$ cat config.mk
export PLATFORM = ihp-sg13g2
export DESIGN_NAME = mem_arbiter
export DESIGN_NICKNAME = d
export VERILOG_FILES = /design/src/rtl/mem_arb_pkg.sv /design/src/rtl/mem_arbiter.sv
export SDC_FILE = /design/constraint.sdc
export NUM_CORES = 1
export LEC_CHECK = 0
export BUFFER_PORTS_ARGS = -buffer_cell sg13g2_buf_4
export CAP_MARGIN = 10
export CORE_MARGIN = 20
export CORE_UTILIZATION = 30
export DETAILED_ROUTE_END_ITERATION = 7
export SYNTH_ARGS = -nofsm -noshare
export SYNTH_HDL_FRONTEND = slang
export SYNTH_SLANG_ARGS = --single-unit
$ cat constraint.sdc
create_clock -name Clock -period 1.3 [get_ports Clock]
set_clock_uncertainty 0.2 [all_clocks]
set_input_delay 0.065 -clock Clock [delete_from_list [all_inputs] [get_ports Clock]]
set_output_delay 0.065 -clock Clock [all_outputs]
set_load 0.01 [all_outputs]
$ cat src/rtl/mem_arb_pkg.sv
// Shared types and constants for the unified-memory arbiter.
package mem_arb_pkg;

   typedef enum logic [1:0] {
      IDLE,
      IBUSY,
      DBUSY
   } arbState_t;

   localparam int DEF_ADDR_W    = 16;
   localparam int DEF_DATA_W    = 32;
   localparam int TIMEOUT_LIMIT = 255;

endpackage

$ cat src/rtl/mem_arbiter.sv
// Arbitrates instruction-fetch and data requests onto one ready-handshaked memory port.
// Optional BUSY watchdog with sticky Timeout output: define MEMARB_TIMEOUT_EN.
module mem_arbiter
   import mem_arb_pkg::*;
#(
   parameter int ADDR_W = DEF_ADDR_W,
   parameter int DATA_W = DEF_DATA_W,
   parameter int DMAX   = 4
) (
   input  logic              Clock,
   input  logic              nReset,
   input  logic              IReq,
   input  logic [ADDR_W-1:0] IAddr,
   output logic              IValid,
   output logic [DATA_W-1:0] IData,
   input  logic              DReq,
   input  logic              DWrite,
   input  logic [ADDR_W-1:0] DAddr,
   input  logic [DATA_W-1:0] DWData,
   output logic              DValid,
   output logic [DATA_W-1:0] DRData,
`ifdef MEMARB_TIMEOUT_EN
   output logic              Timeout,
`endif
   output logic              MReq,
   output logic              MWrite,
   output logic [ADDR_W-1:0] MAddr,
   output logic [DATA_W-1:0] MWData,
   input  logic              MReady,
   input  logic [DATA_W-1:0] MRData
);

   localparam logic [3:0] DMAX_C = 4'(DMAX);

   arbState_t  state;
   logic [3:0] starveCnt;
   logic       iElig;
   logic       dElig;
   logic       grantD;
   logic       grantI;
   logic       busyExpired;

   // A port whose Valid is high is still holding the request it was just served for.
   assign iElig  = IReq && !IValid;
   assign dElig  = DReq && !DValid;
   assign grantD = (state == IDLE) && dElig && (!iElig || (starveCnt != DMAX_C));
   assign grantI = (state == IDLE) && iElig && !grantD;

`ifdef MEMARB_TIMEOUT_EN
   logic [7:0] wdCnt;

   assign busyExpired = (state != IDLE) && !MReady && (wdCnt == 8'(TIMEOUT_LIMIT - 1));

   always_ff @(posedge Clock or negedge nReset) begin
      if (!nReset) begin
         wdCnt   <= '0;
         Timeout <= 1'b0;
      end else begin
         if ((state == IDLE) || MReady || busyExpired) begin
            wdCnt <= '0;
         end else begin
            wdCnt <= wdCnt + 8'd1;
         end
         if (busyExpired) begin
            Timeout <= 1'b1;
         end
      end
   end
`else
   assign busyExpired = 1'b0;
`endif

   always_ff @(posedge Clock or negedge nReset) begin
      if (!nReset) begin
         state     <= IDLE;
         starveCnt <= '0;
         MReq      <= 1'b0;
         MWrite    <= 1'b0;
         MAddr     <= '0;
         MWData    <= '0;
         IValid    <= 1'b0;
         DValid    <= 1'b0;
         IData     <= '0;
         DRData    <= '0;
      end else begin
         IValid <= 1'b0;
         DValid <= 1'b0;
         case (state)
            IDLE: begin
               if (grantD) begin
                  state  <= DBUSY;
                  MReq   <= 1'b1;
                  MWrite <= DWrite;
                  MAddr  <= DAddr;
                  MWData <= DWData;
                  if (!IReq) begin
                     starveCnt <= '0;
                  end else if (starveCnt < DMAX_C) begin
                     starveCnt <= starveCnt + 4'd1;
                  end
               end else if (grantI) begin
                  state     <= IBUSY;
                  MReq      <= 1'b1;
                  MWrite    <= 1'b0;
                  MAddr     <= IAddr;
                  starveCnt <= '0;
               end
            end
            IBUSY, DBUSY: begin
               // Port outputs hold until the memory completes or the watchdog gives up.
               if (MReady || busyExpired) begin
                  state  <= IDLE;
                  MReq   <= 1'b0;
                  MWrite <= 1'b0;
                  if (state == IBUSY) begin
                     IValid <= 1'b1;
                     IData  <= MReady ? MRData : '0;
                  end else begin
                     DValid <= 1'b1;
                     if (!MReady) begin
                        DRData <= '0;
                     end else if (!MWrite) begin
                        DRData <= MRData;
                     end
                  end
               end
            end
            default: state <= IDLE;
         endcase
      end
   end

endmodule
$ cat ihp-sg13g2_excerpts/config.mk
# Excerpt of ihp-sg13g2/config.mk
# The design's config.mk overrides what is set with ?=.
export DONT_USE_CELLS += \
sg13g2_lgcp_1 \
sg13g2_sighold \
sg13g2_slgcp_1 \
sg13g2_dfrbp_2
export IO_PLACER_V ?= Metal2
export IO_PLACER_H ?= Metal3
export MIN_ROUTING_LAYER    ?= Metal2
export MAX_ROUTING_LAYER    ?= Metal5
$ cat ihp-sg13g2_excerpts/tech.lef
# Excerpt of ihp-sg13g2/lef/sg13g2_tech.lef
LAYER Metal2
  TYPE ROUTING ;
  DIRECTION VERTICAL ;
  PITCH 0.48 ;
  WIDTH 0.20 ;
END Metal2
LAYER Metal3
  TYPE ROUTING ;
  DIRECTION HORIZONTAL ;
  PITCH 0.42 ;
  WIDTH 0.20 ;
END Metal3
LAYER Metal4
  TYPE ROUTING ;
  DIRECTION VERTICAL ;
  PITCH 0.48 ;
  WIDTH 0.20 ;
END Metal4
LAYER Metal5
  TYPE ROUTING ;
  DIRECTION HORIZONTAL ;
  PITCH 0.42 ;
  WIDTH 0.20 ;
END Metal5
# Excerpt of ihp-sg13g2/lef/sg13g2_stdcell.lef
SITE CoreSite
  CLASS CORE ;
  SIZE 0.48 BY 3.78 ;
END CoreSite
$ cat ihp-sg13g2_excerpts/setRC.tcl
# Excerpt of ihp-sg13g2/setRC.tcl
# kohm/um and pF/um, for estimates until the routed wires are extracted.
set_layer_rc -layer Metal2 -resistance 2.53519E-03 -capacitance 1.69121E-04
set_layer_rc -layer Metal3 -resistance 1.54329E-03 -capacitance 1.82832E-04
set_layer_rc -layer Metal4 -resistance 6.31424E-04 -capacitance 1.66454E-04
set_layer_rc -layer Metal5 -resistance 6.84051E-04 -capacitance 8.57431E-05
set_wire_rc -signal -resistance 2.07259E-03 -capacitance 1.73072E-04
set_wire_rc -clock -resistance 2.48603E-03 -capacitance 1.44812E-04
$ cat ihp-sg13g2_excerpts/cells.lib
/* Excerpt of the cell library that the flow read, with its values unchanged. Cells: for some kinds
   of gate, the type with the most total area after synthesis (run 1). Some cells of the worst setup
   path after layout (run 1) are included. Some of that path's arcs have their delay table, in full.
   Further tables are examples, with their first few index points only. Everything else is left out.
   */
/* ihp-sg13g2/lib/sg13g2_stdcell_typ_1p20V_25C.lib */
library (sg13g2_stdcell_typ_1p20V_25C) {
  delay_model : table_lookup;
  capacitive_load_unit (1,pf);
  leakage_power_unit : "1pW";
  time_unit : "1ns";
  voltage_unit : "1V";
  nom_temperature : 25;
  nom_voltage : 1.2;
  operating_conditions (sg13g2_stdcell_typ_1p20V_25C) {
    process : 1;
    temperature : 25;
    voltage : 1.2;
  }
  lu_table_template (TIMING_DELAY_7x7ds1) {
    variable_1 : input_net_transition;
    variable_2 : total_output_net_capacitance;
  }
  power_lut_template (passive_POWER_7x1ds1) {
    variable_1 : input_transition_time;
  }
  cell (sg13g2_buf_16) {
    area : 45.36;
    cell_leakage_power : 1385.39;
    pin (X) {
      direction : "output";
      function : "A";
    }
    pin (A) {
      direction : "input";
      capacitance : 0.0170499;
      rise_capacitance : 0.0173358;
      fall_capacitance : 0.016764;
    }
  }
  cell (sg13g2_dfrbpq_1) {
    area : 48.9888;
    cell_leakage_power : 510.516;
    pin (Q) {
      direction : "output";
      function : "IQ";
    }
    pin (CLK) {
      direction : "input";
      capacitance : 0.00276968;
      rise_capacitance : 0.00296935;
      fall_capacitance : 0.00253673;
      internal_power () {
        rise_power (passive_POWER_7x1ds1) {
          index_1 ("0.0186, 0.0966");
          values ( \
            "0.0110468, 0.0106605" \
          );
        }
      }
    }
    pin (D) {
      direction : "input";
      capacitance : 0.00141962;
      rise_capacitance : 0.00140953;
      fall_capacitance : 0.00142972;
    }
    pin (RESET_B) {
      direction : "input";
      capacitance : 0.00508666;
      rise_capacitance : 0.00509659;
      fall_capacitance : 0.00507838;
    }
    ff (IQ,IQN) {
      clear : "RESET_B'";
      clocked_on : "CLK";
      next_state : "D";
    }
  }
  cell (sg13g2_dlygate4sd3_1) {
    area : 16.3296;
    pin (X) {
      direction : "output";
      function : "A";
      timing () {
        related_pin : "A";
        timing_sense : positive_unate;
        timing_type : combinational;
        cell_rise (TIMING_DELAY_7x7ds1) {
          index_1 ("0.0186, 0.0966, 0.174, 0.3294, 0.6408, 1.263, 2.5074");
          index_2 ("0.001, 0.0234, 0.039, 0.0648, 0.108, 0.18, 0.3");
          values ( \
            "0.345051, 0.422955, 0.467798, 0.540285, 0.660611, 0.859992, 1.19218", \
            "0.385669, 0.463611, 0.508373, 0.581009, 0.70106, 0.900757, 1.23277", \
            "0.415674, 0.493533, 0.53849, 0.610883, 0.731079, 0.930462, 1.26296", \
            "0.461351, 0.539393, 0.584227, 0.656789, 0.776793, 0.976513, 1.30874", \
            "0.528205, 0.60632, 0.651133, 0.723748, 0.843957, 1.04332, 1.37549", \
            "0.623385, 0.701443, 0.746487, 0.818748, 0.938895, 1.13876, 1.4709", \
            "0.743936, 0.822147, 0.867085, 0.939523, 1.05976, 1.25922, 1.59155" \
          );
        }
      }
    }
    pin (A) {
      direction : "input";
      capacitance : 0.00150175;
      rise_capacitance : 0.00148316;
      fall_capacitance : 0.00152035;
    }
  }
  cell (sg13g2_mux2_1) {
    area : 18.144;
    cell_leakage_power : 246.339;
    pin (X) {
      direction : "output";
      function : "(!S*A0)+(S*A1)";
      timing () {
        related_pin : "A1";
        timing_sense : positive_unate;
        timing_type : combinational;
        cell_fall (TIMING_DELAY_7x7ds1) {
          index_1 ("0.0186, 0.0966, 0.174, 0.3294, 0.6408, 1.263, 2.5074");
          index_2 ("0.001, 0.0234, 0.039, 0.0648, 0.108, 0.18, 0.3");
          values ( \
            "0.0969935, 0.171768, 0.209285, 0.267736, 0.364094, 0.52397, 0.790293", \
            "0.128675, 0.204437, 0.242149, 0.300674, 0.397011, 0.557194, 0.823168", \
            "0.152699, 0.230586, 0.268573, 0.327502, 0.423945, 0.58401, 0.850178", \
            "0.188545, 0.271794, 0.310339, 0.370033, 0.467021, 0.627078, 0.893433", \
            "0.239042, 0.332715, 0.372456, 0.432614, 0.529993, 0.690466, 0.957403", \
            "0.306832, 0.41617, 0.459313, 0.521213, 0.618894, 0.779639, 1.04617", \
            "0.400154, 0.532625, 0.581955, 0.649399, 0.748703, 0.910653, 1.17651" \
          );
        }
      }
    }
    pin (A0) {
      direction : "input";
      capacitance : 0.00278055;
      rise_capacitance : 0.00282301;
      fall_capacitance : 0.00273808;
    }
    pin (A1) {
      direction : "input";
      capacitance : 0.00288461;
      rise_capacitance : 0.0029269;
      fall_capacitance : 0.00284232;
    }
    pin (S) {
      direction : "input";
      capacitance : 0.00505031;
      rise_capacitance : 0.00509659;
      fall_capacitance : 0.00500403;
    }
  }
}
# ---- Cells and area after synthesis (run 1), for the excerpt's cell types
# lib_cell count total_area_um2
set synth_cells_by_type {}
lappend synth_cells_by_type {dfrbpq_1 122 5976.6}
lappend synth_cells_by_type {mux2_1 128 2322.4}
lappend synth_cells_by_type {buf_16 3 136.1}
lappend synth_cells_by_type {{other types (21)} 62 625.9}
lappend synth_cells_by_type {total 315 9061.1}

# ---- Worst setup path after layout (run 1), arc by arc
# Loads are pin plus wire capacitance. Wire resistance can move a delay away from a plain table lookup.
dict set report layout_launch {
  path_kind {input to register}
  port_arrival_ns 0.0650
}
# lib_cell pins edge_in_out wire_delay_in_ns input_slew_ns load_cap_pF cell_delay_ns out_arrival_ns
set layout_arcs {}
lappend layout_arcs {dlygate4sd3_1 A->X rise->rise 0.0001 0.0002 0.0110 0.3703 0.4353}
lappend layout_arcs {buf_4 A->X rise->rise 0.0002 0.0637 0.0171 0.1082 0.5438}
lappend layout_arcs {nor2b_2 B_N->Y rise->rise 0.0002 0.0352 0.0074 0.1057 0.6497}
lappend layout_arcs {buf_2 A->X rise->rise 0.0000 0.0529 0.0174 0.0978 0.7474}
lappend layout_arcs {nand2_2 A->Y rise->fall 0.0002 0.0465 0.0389 0.1238 0.8715}
lappend layout_arcs {buf_1 A->X fall->fall 0.0013 0.1290 0.0211 0.1451 1.0179}
lappend layout_arcs {mux2_1 S->X fall->fall 0.0002 0.0749 0.0078 0.1501 1.1682}
lappend layout_arcs {mux2_1 A1->X fall->fall 0.0001 0.0475 0.0033 0.1166 1.2849}
dict set report layout_path_end {
  arrival_time_ns 1.2850
  required_ns 1.3434
  slack_ns 0.0584
}

==> results_dict.tcl, run 1 <==
set metrics [dict create \
    critical_path_cell_by_cell "dlygate4sd3_1 > buf_4 > nor2b_2 > buf_2 > nand2_2 > buf_1 > mux2_1 > mux2_1" \
    clockPowerShare 0.268 \
    final-setup-viol-count 0 \
    ioPinCount 218 \
    internal-power_uw 14900 \
    launch_instance_of_the_worst_min_delay_path "DWData[30]" \
    final-max-slew-violation-count 0 \
    cp-startpoint "IReq" \
    synth-warning-count 1 \
    final_core_utilization 0.535 \
    min-delay-path-class "in -> reg" \
    final-instance-count-excl-fill 730 \
    vdd.ir_drop.worst_v 0.0138 \
    floorplan.initialDensity 0.307 \
    dp_hpwl_um 17300 \
    layout-drive-gt1-share 0.411 \
    routed_wire_length_per_instance_um 32.0 \
    finalWeightedCongestion 0.592 \
    pwr-share-comb 0.290 \
    clockBufferDepth 3 \
    drv_cap 0 \
    detailedPlace.worstSlack_ns -0.0196 \
    worst-path-max-fanout 5 \
    synth_compound_area_frac 0.0152 \
    first_global_vias 4359 \
    grt-ovfl-total 0 \
    slew-limit-headroom 0.907 \
    drc 0 \
    largest_family_of_logic_cells_by_synthesized_area "multiplexers" \
    yosysSeqAreaShare 0.660 \
    syn-num-nets 417 \
    cts-buffers-inserted 49 \
    insertedDiodeCount 0 \
    synthesis.area_um2 9060 \
    share_seq_of_total_power 0.442 \
    timing_limited_maximum_frequency_mhz 805 \
    period_needed_ns 1.24 \
    power.share.switching 0.213 \
    placedCellCount 572 \
    synth_cell_types 24 \
    fillerInstances 1442 \
    r2r-end "MAddr[6]$_DFFE_PN0P_" \
    fin_nets 828 \
    metal3RoutedLength_um 10400 \
    groute.usage.overall 0.0682 \
    slowest_stage "dlygate4sd3_1" \
    die-area_um2 45700 \
    net-switching-power_uw 4020 \
    final.period_utilization 0.955 \
    synth_xor_area_frac 0.00160 \
    metal2Wirelength_um 12900 \
    dr_wl_metal4_um 66 \
    ys_ff_latch 122 \
    syn_avg_cell_area_um2 28.8 \
    fp-row-count 45 \
    cts.reportedPaths.clkPinSlew_ns 0.02 \
    tritoncts_num_sinks 122 \
    antenna_found_initial 0 \
    post_synth_and_or_nand_nor_area_fraction 0.0300 \
    cts_tree "built" \
    arrival_ns 1.28 \
    fin_ws_ns 0.0584 \
    fp.dieH_um 214 \
    clk_root_buffer_cell "buf_8" \
    drt_pass1_iterations 4 \
    areaGrowthSynthToFinish_pct 74.0 \
    detail-route-antenna-nets 0 \
    port-buffer-count 217 \
    grt_max_degree 17 \
    critPathKind "in -> reg" \
    delay_of_the_slowest_cell_on_the_worst_path_ns 0.37 \
    yosys.area.top_type_share 0.660 \
    floorplan.tapcells 0 \
    rsz0062_at_grt "no" \
    violations_in_the_final_reports "max-fanout violations" \
    yosys-top-cells-area "dfrbpq_1 (66%), mux2_1 (26%), buf_16 (1.5%), buf_4 (0.80%), buf_8 (0.78%)" \
    fanout_violations 1 \
    setup.reg_to_reg.worst_slack_ns 0.08 \
    timing.reg2reg.worst_path_depth 6 \
    dr.first_iter.drc_count 153 \
    transition_time_at_the_pin_with_the_least_slew_margin_ns 0.234 \
    layout_commonest_cell "buf_4" \
    layout_common_cells "buf_4 (224), mux2_1 (128), dfrbpq_1 (122), dlygate4sd3_1 (101), buf_8 (42)" \
    run_status "complete, but fails checks" \
    post_synth_inst_count 315 \
    power_per_cell_area_nw_per_um2 1200 \
    route.final.wire_length_um 23400 \
    power_leakage_uw 1.06 \
    critical_path.most_common_cell "mux2_1" \
    worstPathRequired_ns 1.34 \
    clk-insertion-delay-late_ns 0.36 \
    reg2reg_from "starveCnt[2]$_DFFE_PN0P_" \
    endpoint_class_of_the_critical_path "register" \
    netlist.top_cell.by_area "dfrbpq_1" \
    post_drt_via_cell_ratio 5.21 \
    synth.mux.area_fraction 0.256 \
    grt_pass1_wl_um 34400 \
    hold_viol 0 \
    area_of_the_core_um2 29500 \
    vias 3804 \
    start_kind "input pin" \
    min_delay_worst_endpoint "MWData[30]$_DFFE_PN0P_" \
    h-tree-depth 5 \
    die_w_um 214 \
    timing.hold.worst_path_depth 3 \
]
-- flip-flops by register name, indices dropped and copies added (netlist names) --
signal / count
DRData: 32
DValid: 1
IData: 32
IValid: 1
MAddr: 16
MReq: 1
MWData: 32
MWrite: 1
starveCnt: 4
state: 2
-- how the worst max path moves through the flow --
stage | cells after the start | slack [ns] | to
finish | 8 | 0.06 | MAddr[3]$_DFFE_PN0P_
global route | 6 | 0.0006 | IData[4]$_DFFE_PN0P_
global placement | 6 | 0.008 | MWData[21]$_DFFE_PN0P_
floorplan | 7 | 0.07 | MWData[21]$_DFFE_PN0P_
CTS | 6 | 0.004 | IData[14]$_DFFE_PN0P_
detailed placement | 6 | -0.02 | MWData[27]$_DFFE_PN0P_
-- per-stage QoR --
step	hold slack [ns]	cell area [um2]	power [uW]	TNS (ns)
detailed placement	0.0599	12500	13600	-0.0895
global route	0.0495	15800	19700	0
global placement	0.0565	12500	13600	0
floorplan	-0.0380	9060	10600	0
CTS	0.0479	15700	19000	0
finish	0.0752	15800	18900	0
-- critical path: cells and delay by family --
family	cells	cell delay (ns)
and+or+nand+nor	2	0.23
muxes	2	0.27
buffers and inverters	4	0.73
-- power groups by stage --
stage          Clock (uW)  Sequential [uW]  Combinational [uW]
2_1_floorplan           0             8510                2130
3_3_place_gp            0             8340                5230
3_5_place_dp            0             8360                5280
4_1_cts              5120             8350                5490
5_1_grt              5330             8510                5850
6_report             5070             8350                5480
-- cells by family after synthesis --
group / Yosys count
XOR/XNOR: 1
buffers and inverters: 19
flip-flops: 122
AO/OA/AOI/OAI: 14
multiplexers: 128
AND/OR/NAND/NOR: 31
-- per-layer routing --
layer	vias up	global-route usage	share of wire
Metal1	2049	-	-
Metal3	13	0.108	0.44
Metal4	0	0	0.0028
Metal5	-	0	0
Metal2	1742	0.172	0.55
-- cell usage after synthesis --
cell type	count
and2_1	2
nor2b_1	4
buf_2	4
nand2_1	6
buf_4	5
nor2_2	1
nor2_1	8
buf_8	3
xor2_1	1
nor4_1	1
mux2_1	128
buf_16	3
inv_1	4
dfrbpq_1	122
nand3_1	3
a22oi_1	1
and3_1	1
nand4_1	1
a221oi_1	1
o21ai_1	7
a21oi_1	4
nor2b_2	2
nand2b_1	2
a21o_1	1
-- area by class of cell --
type	instances	area, um2	share of cell area
Clock buffer	49	1500	0.0954
Timing Repair Buffer	375	5460	0.347
Inverter	4	21.8	0.00138
Sequential cell	122	5980	0.379
Clock inverter	6	32.7	0.00207
Multi-Input combinational cell	174	2770	0.175
-- what timing repair did --
action,in CTS,in global routing
hold buffers,101,0
endpoints found under the setup margin,16,75
pin swaps,0,1
endpoints found under the hold margin,165,0
gates resized for setup,2,7
setup buffers,0,2
Note: power is estimated with default switching activity, not from simulation.
==> run 2: changes to the inputs <==
- CORE_UTILIZATION: 30 -> 44
- PLACE_DENSITY: not set -> 0.77
==> run 2 against run 1 <==
- the run still ends with max-fanout violations unresolved
- sequential share of layout area is 0.14 points higher
- sequential power is 0.7% higher
- wire length is 9.1% higher
- via count is 5.8% higher
- power is 1.3% higher
- fmax is 0.25% lower
- setup slack worse by 0.0032 ns
- global-route usage is 3.3 points higher
- non-clock buffer count is 3 lower
- die area is 26% lower
- worst hold slack better by 0.0058 ns
- critical path type unchanged
- largest cell class unchanged
==> results_dict.tcl, run 2 (synthesis results as in run 1) <==
set metrics [dict create \
    metal2Wirelength_um 14900 \
    dp_hpwl_um 16700 \
    grt-ovfl-total 0 \
    worst_setup_path_endpoint "MAddr[1]$_DFFE_PN0P_" \
    vias 4025 \
    layout_commonest_cell "buf_4" \
    clk_root_buffer_cell "buf_8" \
    drv_cap 0 \
    transition_time_at_the_pin_with_the_least_slew_margin_ns 0.251 \
    dr.first_iter.drc_count 202 \
    min-delay-path-class "in -> reg" \
    cp-startpoint "IReq" \
    slowest_stage "dlygate4sd3_1" \
    power_per_cell_area_nw_per_um2 1220 \
    clk-insertion-delay-late_ns 0.36 \
    reg2reg_from "starveCnt[3]$_DFFE_PN0P_" \
    cts.reportedPaths.clkPinSlew_ns 0.03 \
    rsz0062_at_grt "no" \
    violations_in_the_final_reports "max-fanout violations" \
    floorplan.initialDensity 0.453 \
    tritoncts_num_sinks 122 \
    drc 0 \
    area_of_the_core_um2 20000 \
    cts-buffers-inserted 49 \
    groute.usage.overall 0.102 \
    grt_max_degree 17 \
    vdd.ir_drop.worst_v 0.0359 \
    start_kind "input pin" \
    insertedDiodeCount 0 \
    r2r-end "MWData[5]$_DFFE_PN0P_" \
    worstPathRequired_ns 1.34 \
    layout_common_cells "buf_4 (224), mux2_1 (128), dfrbpq_1 (121), dlygate4sd3_1 (101), buf_8 (40)" \
    layout_top_registers "DRData x32, IData x32, MWData x32" \
    timing_limited_maximum_frequency_mhz 803 \
    critical_path.most_common_cell "mux2_1" \
    ioPinCount 218 \
    finalSetupTns_ns 0 \
    period_needed_ns 1.24 \
    critical_path_cell_by_cell "dlygate4sd3_1 > buf_4 > nor2b_2 > buf_1 > nand2_1 > buf_2 > mux2_1 > mux2_1" \
    fanout_violations 1 \
    port-buffer-count 217 \
    grt_pass1_wl_um 37500 \
    power_leakage_uw 0.481 \
    overall_power_after_layout_uw 19100 \
    post_drt_via_cell_ratio 5.54 \
    final.period_utilization 0.957 \
    fillerInstances 645 \
    slew-limit-headroom 0.900 \
    floorplan.tapcells 0 \
    antenna_found_initial 0 \
    finalWeightedCongestion 0.589 \
    setup.reg_to_reg.worst_slack_ns 0.07 \
    fp-row-count 37 \
    timing.reg2reg.worst_path_depth 6 \
    areaGrowthSynthToFinish_pct 73.4 \
    h-tree-depth 5 \
    final-setup-viol-count 0 \
    worst-path-max-fanout 5 \
    drt_pass1_iterations 5 \
    cts_tree "built" \
    die_w_um 184 \
    arrival_ns 1.28 \
    routed_wire_length_per_instance_um 35.1 \
    layout-drive-gt1-share 0.414 \
    route.final.wire_length_um 25500 \
    first_global_vias 4463 \
    detail-route-antenna-nets 0 \
    clockBufferDepth 3 \
    delay_of_the_slowest_cell_on_the_worst_path_ns 0.37 \
    hold_viol 0 \
    final-max-slew-violation-count 0 \
    dr_wl_metal4_um 545 \
    dr.max_layer_used "Metal4" \
    endpoint_class_of_the_critical_path "register" \
    fin_nets 825 \
    die-area_um2 33700 \
    metal3RoutedLength_um 10000 \
    critPathKind "in -> reg" \
    run_status "complete, but fails checks" \
    hold_ws_ns 0.0810 \
    fp.dieH_um 184 \
]
-- run 2: cell types whose count changed in the layout (fill, tap and decap cells not counted), sizes merged --
| cell | delta |
|---|---|
| buf | -3 |
-- run 2: metrics by stage --
| stage | cells | instance area (um2) | util | worst slack, ns |
|---|---|---|---|---|
| after global routing | 727 | 15700 | 0.785 | 0.0000229 |
| after CTS | 726 | 15600 | 0.782 | 0.0168 |
| after global placement | 568 | 12400 | 0.622 | 0.0450 |
| final | 727 | 15700 | 0.785 | 0.0553 |
| after floorplan | 315 | 9060 | - | 0.0690 |
| after detailed placement | 570 | 12400 | 0.622 | 0.00644 |
-- run 2: how the worst min path moves through the flow --
| stage | startpoint | to | slack (ns) | cells after the start |
|---|---|---|---|---|
| after floorplan | nReset | DRData[0]$_DFFE_PN0P_ | -0.04 | 0 |
| after global placement | DWrite | MWrite$_DFFE_PN0P_ | 0.05 | 3 |
| after detailed placement | DWrite | MWrite$_DFFE_PN0P_ | 0.05 | 3 |
| after CTS | DWData[28] | MWData[28]$_DFFE_PN0P_ | 0.06 | 3 |
| after global routing | DWData[28] | MWData[28]$_DFFE_PN0P_ | 0.06 | 3 |
| final | DWData[28] | MWData[28]$_DFFE_PN0P_ | 0.08 | 3 |
-- run 2: layout make-up --
cell class	count	area (um2)	share of cell area
clock buffers	49	1500	0.0957
clock inverters	6	32.7	0.00208
multi-input cells	174	2760	0.175
inverters	4	21.8	0.00139
flip-flops and latches	122	5980	0.381
repair buffers	372	5420	0.345
-- run 2: timing repair --
| action | 4_1_cts | 5_1_grt |
|---|---|---|
| setup buffers | 0 | 1 |
| resized for setup | 2 | 11 |
| hold endpoints to repair | 170 | 0 |
| endpoints found under the setup margin | 15 | 68 |
| hold buffers | 101 | 0 |
| pin swaps | 0 | 2 |
-- run 2: worst max-delay path: cells and delay by family --
kind	cells	cell delay, ns
muxes	2	0.27
buffers and inverters	4	0.74
and+or+nand+nor	2	0.22
-- run 2: layer usage --
layer,GRT usage,up-vias
Metal5,0,-
Metal4,0.00268,0
Metal3,0.138,76
Metal2,0.283,1905
Metal1,-,2044
-- run 2: power by group --
group | internal (uW) | switching [uW]
logic | 3600 | 1980
clock network | 3650 | 1500
registers | 7620 | 790
total | 14900 | 4270
==> run 3: changes to the inputs <==
- ABC_AREA: not set -> 1
==> run 3 against run 2 <==
- the flow still finishes with violations (max-fanout violations)
- sequential cell count unchanged
- wire length rose by 4.0%
- highest routed layer unchanged
- clock-buffer cell count is the same
- non-clock buffer count rose by 23
- via count grew 21%
- global-route usage rose by 0.31 points
- sequential power decreased by 2%
- register-to-register slack worse by 0.06 ns
- cell count up 22%
- synthesized cell count up 45%
- setup slack got worse by 0.042 ns
- largest cell class unchanged
- worst hold slack got worse by 0.069 ns
==> results_dict.tcl, run 3 <==
set metrics [dict create \
    run_status "complete, but fails checks" \
    violations_in_the_final_reports "max-fanout violations" \
    drt_pass1_iterations 4 \
    areaGrowthSynthToFinish_pct 76.1 \
    start_kind "register" \
    overall_power_after_layout_uw 18800 \
    synth-warning-count 1 \
    clk-insertion-delay-late_ns 0.35 \
    fp-row-count 37 \
    finalSetupTns_ns 0 \
    fp.dieH_um 184 \
    min-delay-path-class "in -> reg" \
    worstPathRequired_ns 1.32 \
    largest_family_of_logic_cells_by_synthesized_area "simple AND/OR/NAND/NOR gates" \
    die-area_um2 33700 \
    cts_tree "built" \
    synth_compound_area_frac 0.0978 \
    final-setup-viol-count 0 \
    port-buffer-count 217 \
    fin_nets 983 \
    finalWeightedCongestion 0.573 \
    period_needed_ns 1.29 \
    setup.reg_to_reg.worst_slack_ns 0.01 \
    route.final.wire_length_um 26500 \
    power_leakage_uw 0.462 \
    slew-limit-headroom 0.908 \
    cts.reportedPaths.clkPinSlew_ns 0.03 \
    synthesis.area_um2 9090 \
    r2r-end "MAddr[0]$_DFFE_PN0P_" \
    synth_common_cells "dfrbpq_1 (122), nand2_1 (88), o21ai_1 (81), inv_1 (38), mux2_1 (32)" \
    synth_cell_types 22 \
    synth.mux.area_fraction 0.0639 \
    layout_commonest_cell "buf_4" \
    floorplan.initialDensity 0.453 \
    yosys.area.top_type_share 0.658 \
    final-max-slew-violation-count 0 \
    cp-startpoint "starveCnt[0]$_DFFE_PN0P_" \
    grt_pass1_wl_um 39400 \
    yosysSeqAreaShare 0.658 \
    post_synth_inst_count 458 \
    reg2reg_from "starveCnt[0]$_DFFE_PN0P_" \
    vias 4881 \
    layout_top_registers "DRData x32, IData x32, MWData x32" \
    worst-path-max-fanout 7 \
    timing.hold.worst_path_depth 6 \
    synth_xor_area_frac 0.00160 \
    drc 0 \
    clk_root_buffer_cell "buf_8" \
    first_global_vias 5119 \
    yosys-top-cells-area "dfrbpq_1 (66%), o21ai_1 (8.1%), nand2_1 (7.0%), mux2_1 (6.4%), inv_1 (2.3%)" \
    tritoncts_num_sinks 122 \
    netlist.top_cell.by_area "dfrbpq_1" \
    floorplan.tapcells 0 \
    synth.most_common_cell "dfrbpq_1" \
    vdd.ir_drop.worst_v 0.0135 \
    die_w_um 184 \
    grt-ovfl-total 0 \
    post_drt_via_cell_ratio 5.52 \
    min_delay_worst_endpoint "starveCnt[0]$_DFFE_PN0P_" \
    rsz0062_at_grt "yes" \
    arrival_ns 1.31 \
    hold_viol 0 \
    dp_hpwl_um 17600 \
    endpoint_class_of_the_critical_path "register" \
    clockBufferDepth 3 \
    routed_wire_length_per_instance_um 30.0 \
    fanout_violations 1 \
    cts-buffers-inserted 49 \
    power_per_cell_area_nw_per_um2 1170 \
    transition_time_at_the_pin_with_the_least_slew_margin_ns 0.232 \
    final.period_utilization 0.990 \
    h-tree-depth 5 \
    antenna_found_initial 0 \
    area_of_the_core_um2 20100 \
    ys_ff_latch 122 \
    ioPinCount 218 \
    layout_common_cells "buf_4 (234), dfrbpq_1 (118), dlygate4sd3_1 (100), nand2_1 (84), o21ai_1 (81)" \
    synth-main-ff-cell "dfrbpq_1" \
    syn-num-nets 560 \
    post_synth_and_or_nand_nor_area_fraction 0.120 \
    syn_avg_cell_area_um2 19.8 \
    timing_limited_maximum_frequency_mhz 777 \
    layout-drive-gt1-share 0.376 \
    dr.first_iter.drc_count 222 \
    groute.usage.overall 0.105 \
    timing.reg2reg.worst_path_depth 8 \
    critPathKind "reg -> reg" \
    launch_instance_of_the_worst_min_delay_path "IReq" \
    grt_max_degree 17 \
    drv_cap 0 \
    detail-route-antenna-nets 0 \
    insertedDiodeCount 0 \
]
==> run 3: how the worst max path moves through the flow <==
stage                               endpoint  slack, ns  cells past startpoint
floorplan             MWData[22]$_DFFE_PN0P_       0.17                      8
global placement    starveCnt[1]$_DFFE_PN0P_       0.04                     10
detailed placement  starveCnt[0]$_DFFE_PN0P_      -0.03                     10
CTS                     MAddr[1]$_DFFE_PN0P_       0.01                      9
global route           MAddr[10]$_DFFE_PN0P_      -0.07                      7
finish                  MAddr[0]$_DFFE_PN0P_       0.01                      8
==> run 3: cell families (layout without fill, tap and decap cells) <==
family / count (synthesis) / count (layout)
compound gates: 98 / 98
mux: 32 / 32
xor+xnor: 1 / 1
buf+inv: 67 / 494
flops: 122 / 122
simple gates: 138 / 138
==> run 3: cell type report <==
cell class / count / area [um2]
timing repair buffer: 395 / 5620
clock buffer: 49 / 1500
sequential: 122 / 5980
fill: 665 / 4070
inverter: 44 / 261
multi-input combinational: 269 / 2600
clock inverter: 6 / 32.7
==> run 3: power by group <==
part           switching [uW]  internal [uW]
registers                 748           7520
clock network            1430           3650
logic                    2350           3100
==> run 3: metal layers <==
metal,part of all wire,wire [um],vias to the layer above,track usage
Metal4,0.034,891,0,0.00336
Metal5,0,0,-,0
Metal1,-,-,2453,-
Metal3,0.40,10500,140,0.147
Metal2,0.57,15100,2288,0.286
==> run 3: what timing repair did <==
action                                  4_1_cts  5_1_grt
pin swaps                                     1        4
endpoints found under the setup margin       15       50
hold buffers                                101        0
endpoints found under the hold margin       145        0
setup buffers                                 2        7
resized for setup                             2       13
==> run 3: worst max-delay path: stages (launching register included) <==
cell	delay, ns
dfrbpq_1	0.19
nor2_2	0.08
nand3_1	0.14
nand2_2	0.10
buf_1	0.11
inv_4	0.04
buf_8	0.08
a21oi_1	0.11
o21ai_1	0.10
==> run 3: stage by stage <==
| step | hold slack [ns] | std cells | worst slack (ns) | util | cell area, um2 |
|---|---|---|---|---|---|
| floorplan | -0.0380 | 458 | 0.174 | - | 9090 |
| global placement | 0.0364 | 719 | 0.0388 | 0.631 | 12700 |
| detailed placement | 0.0465 | 720 | -0.0252 | 0.631 | 12700 |
| CTS | 0.0545 | 878 | 0.0129 | 0.792 | 15900 |
| global route | 0.0151 | 885 | -0.0679 | 0.797 | 16000 |
| finish | 0.0123 | 885 | 0.0135 | 0.797 | 16000 |
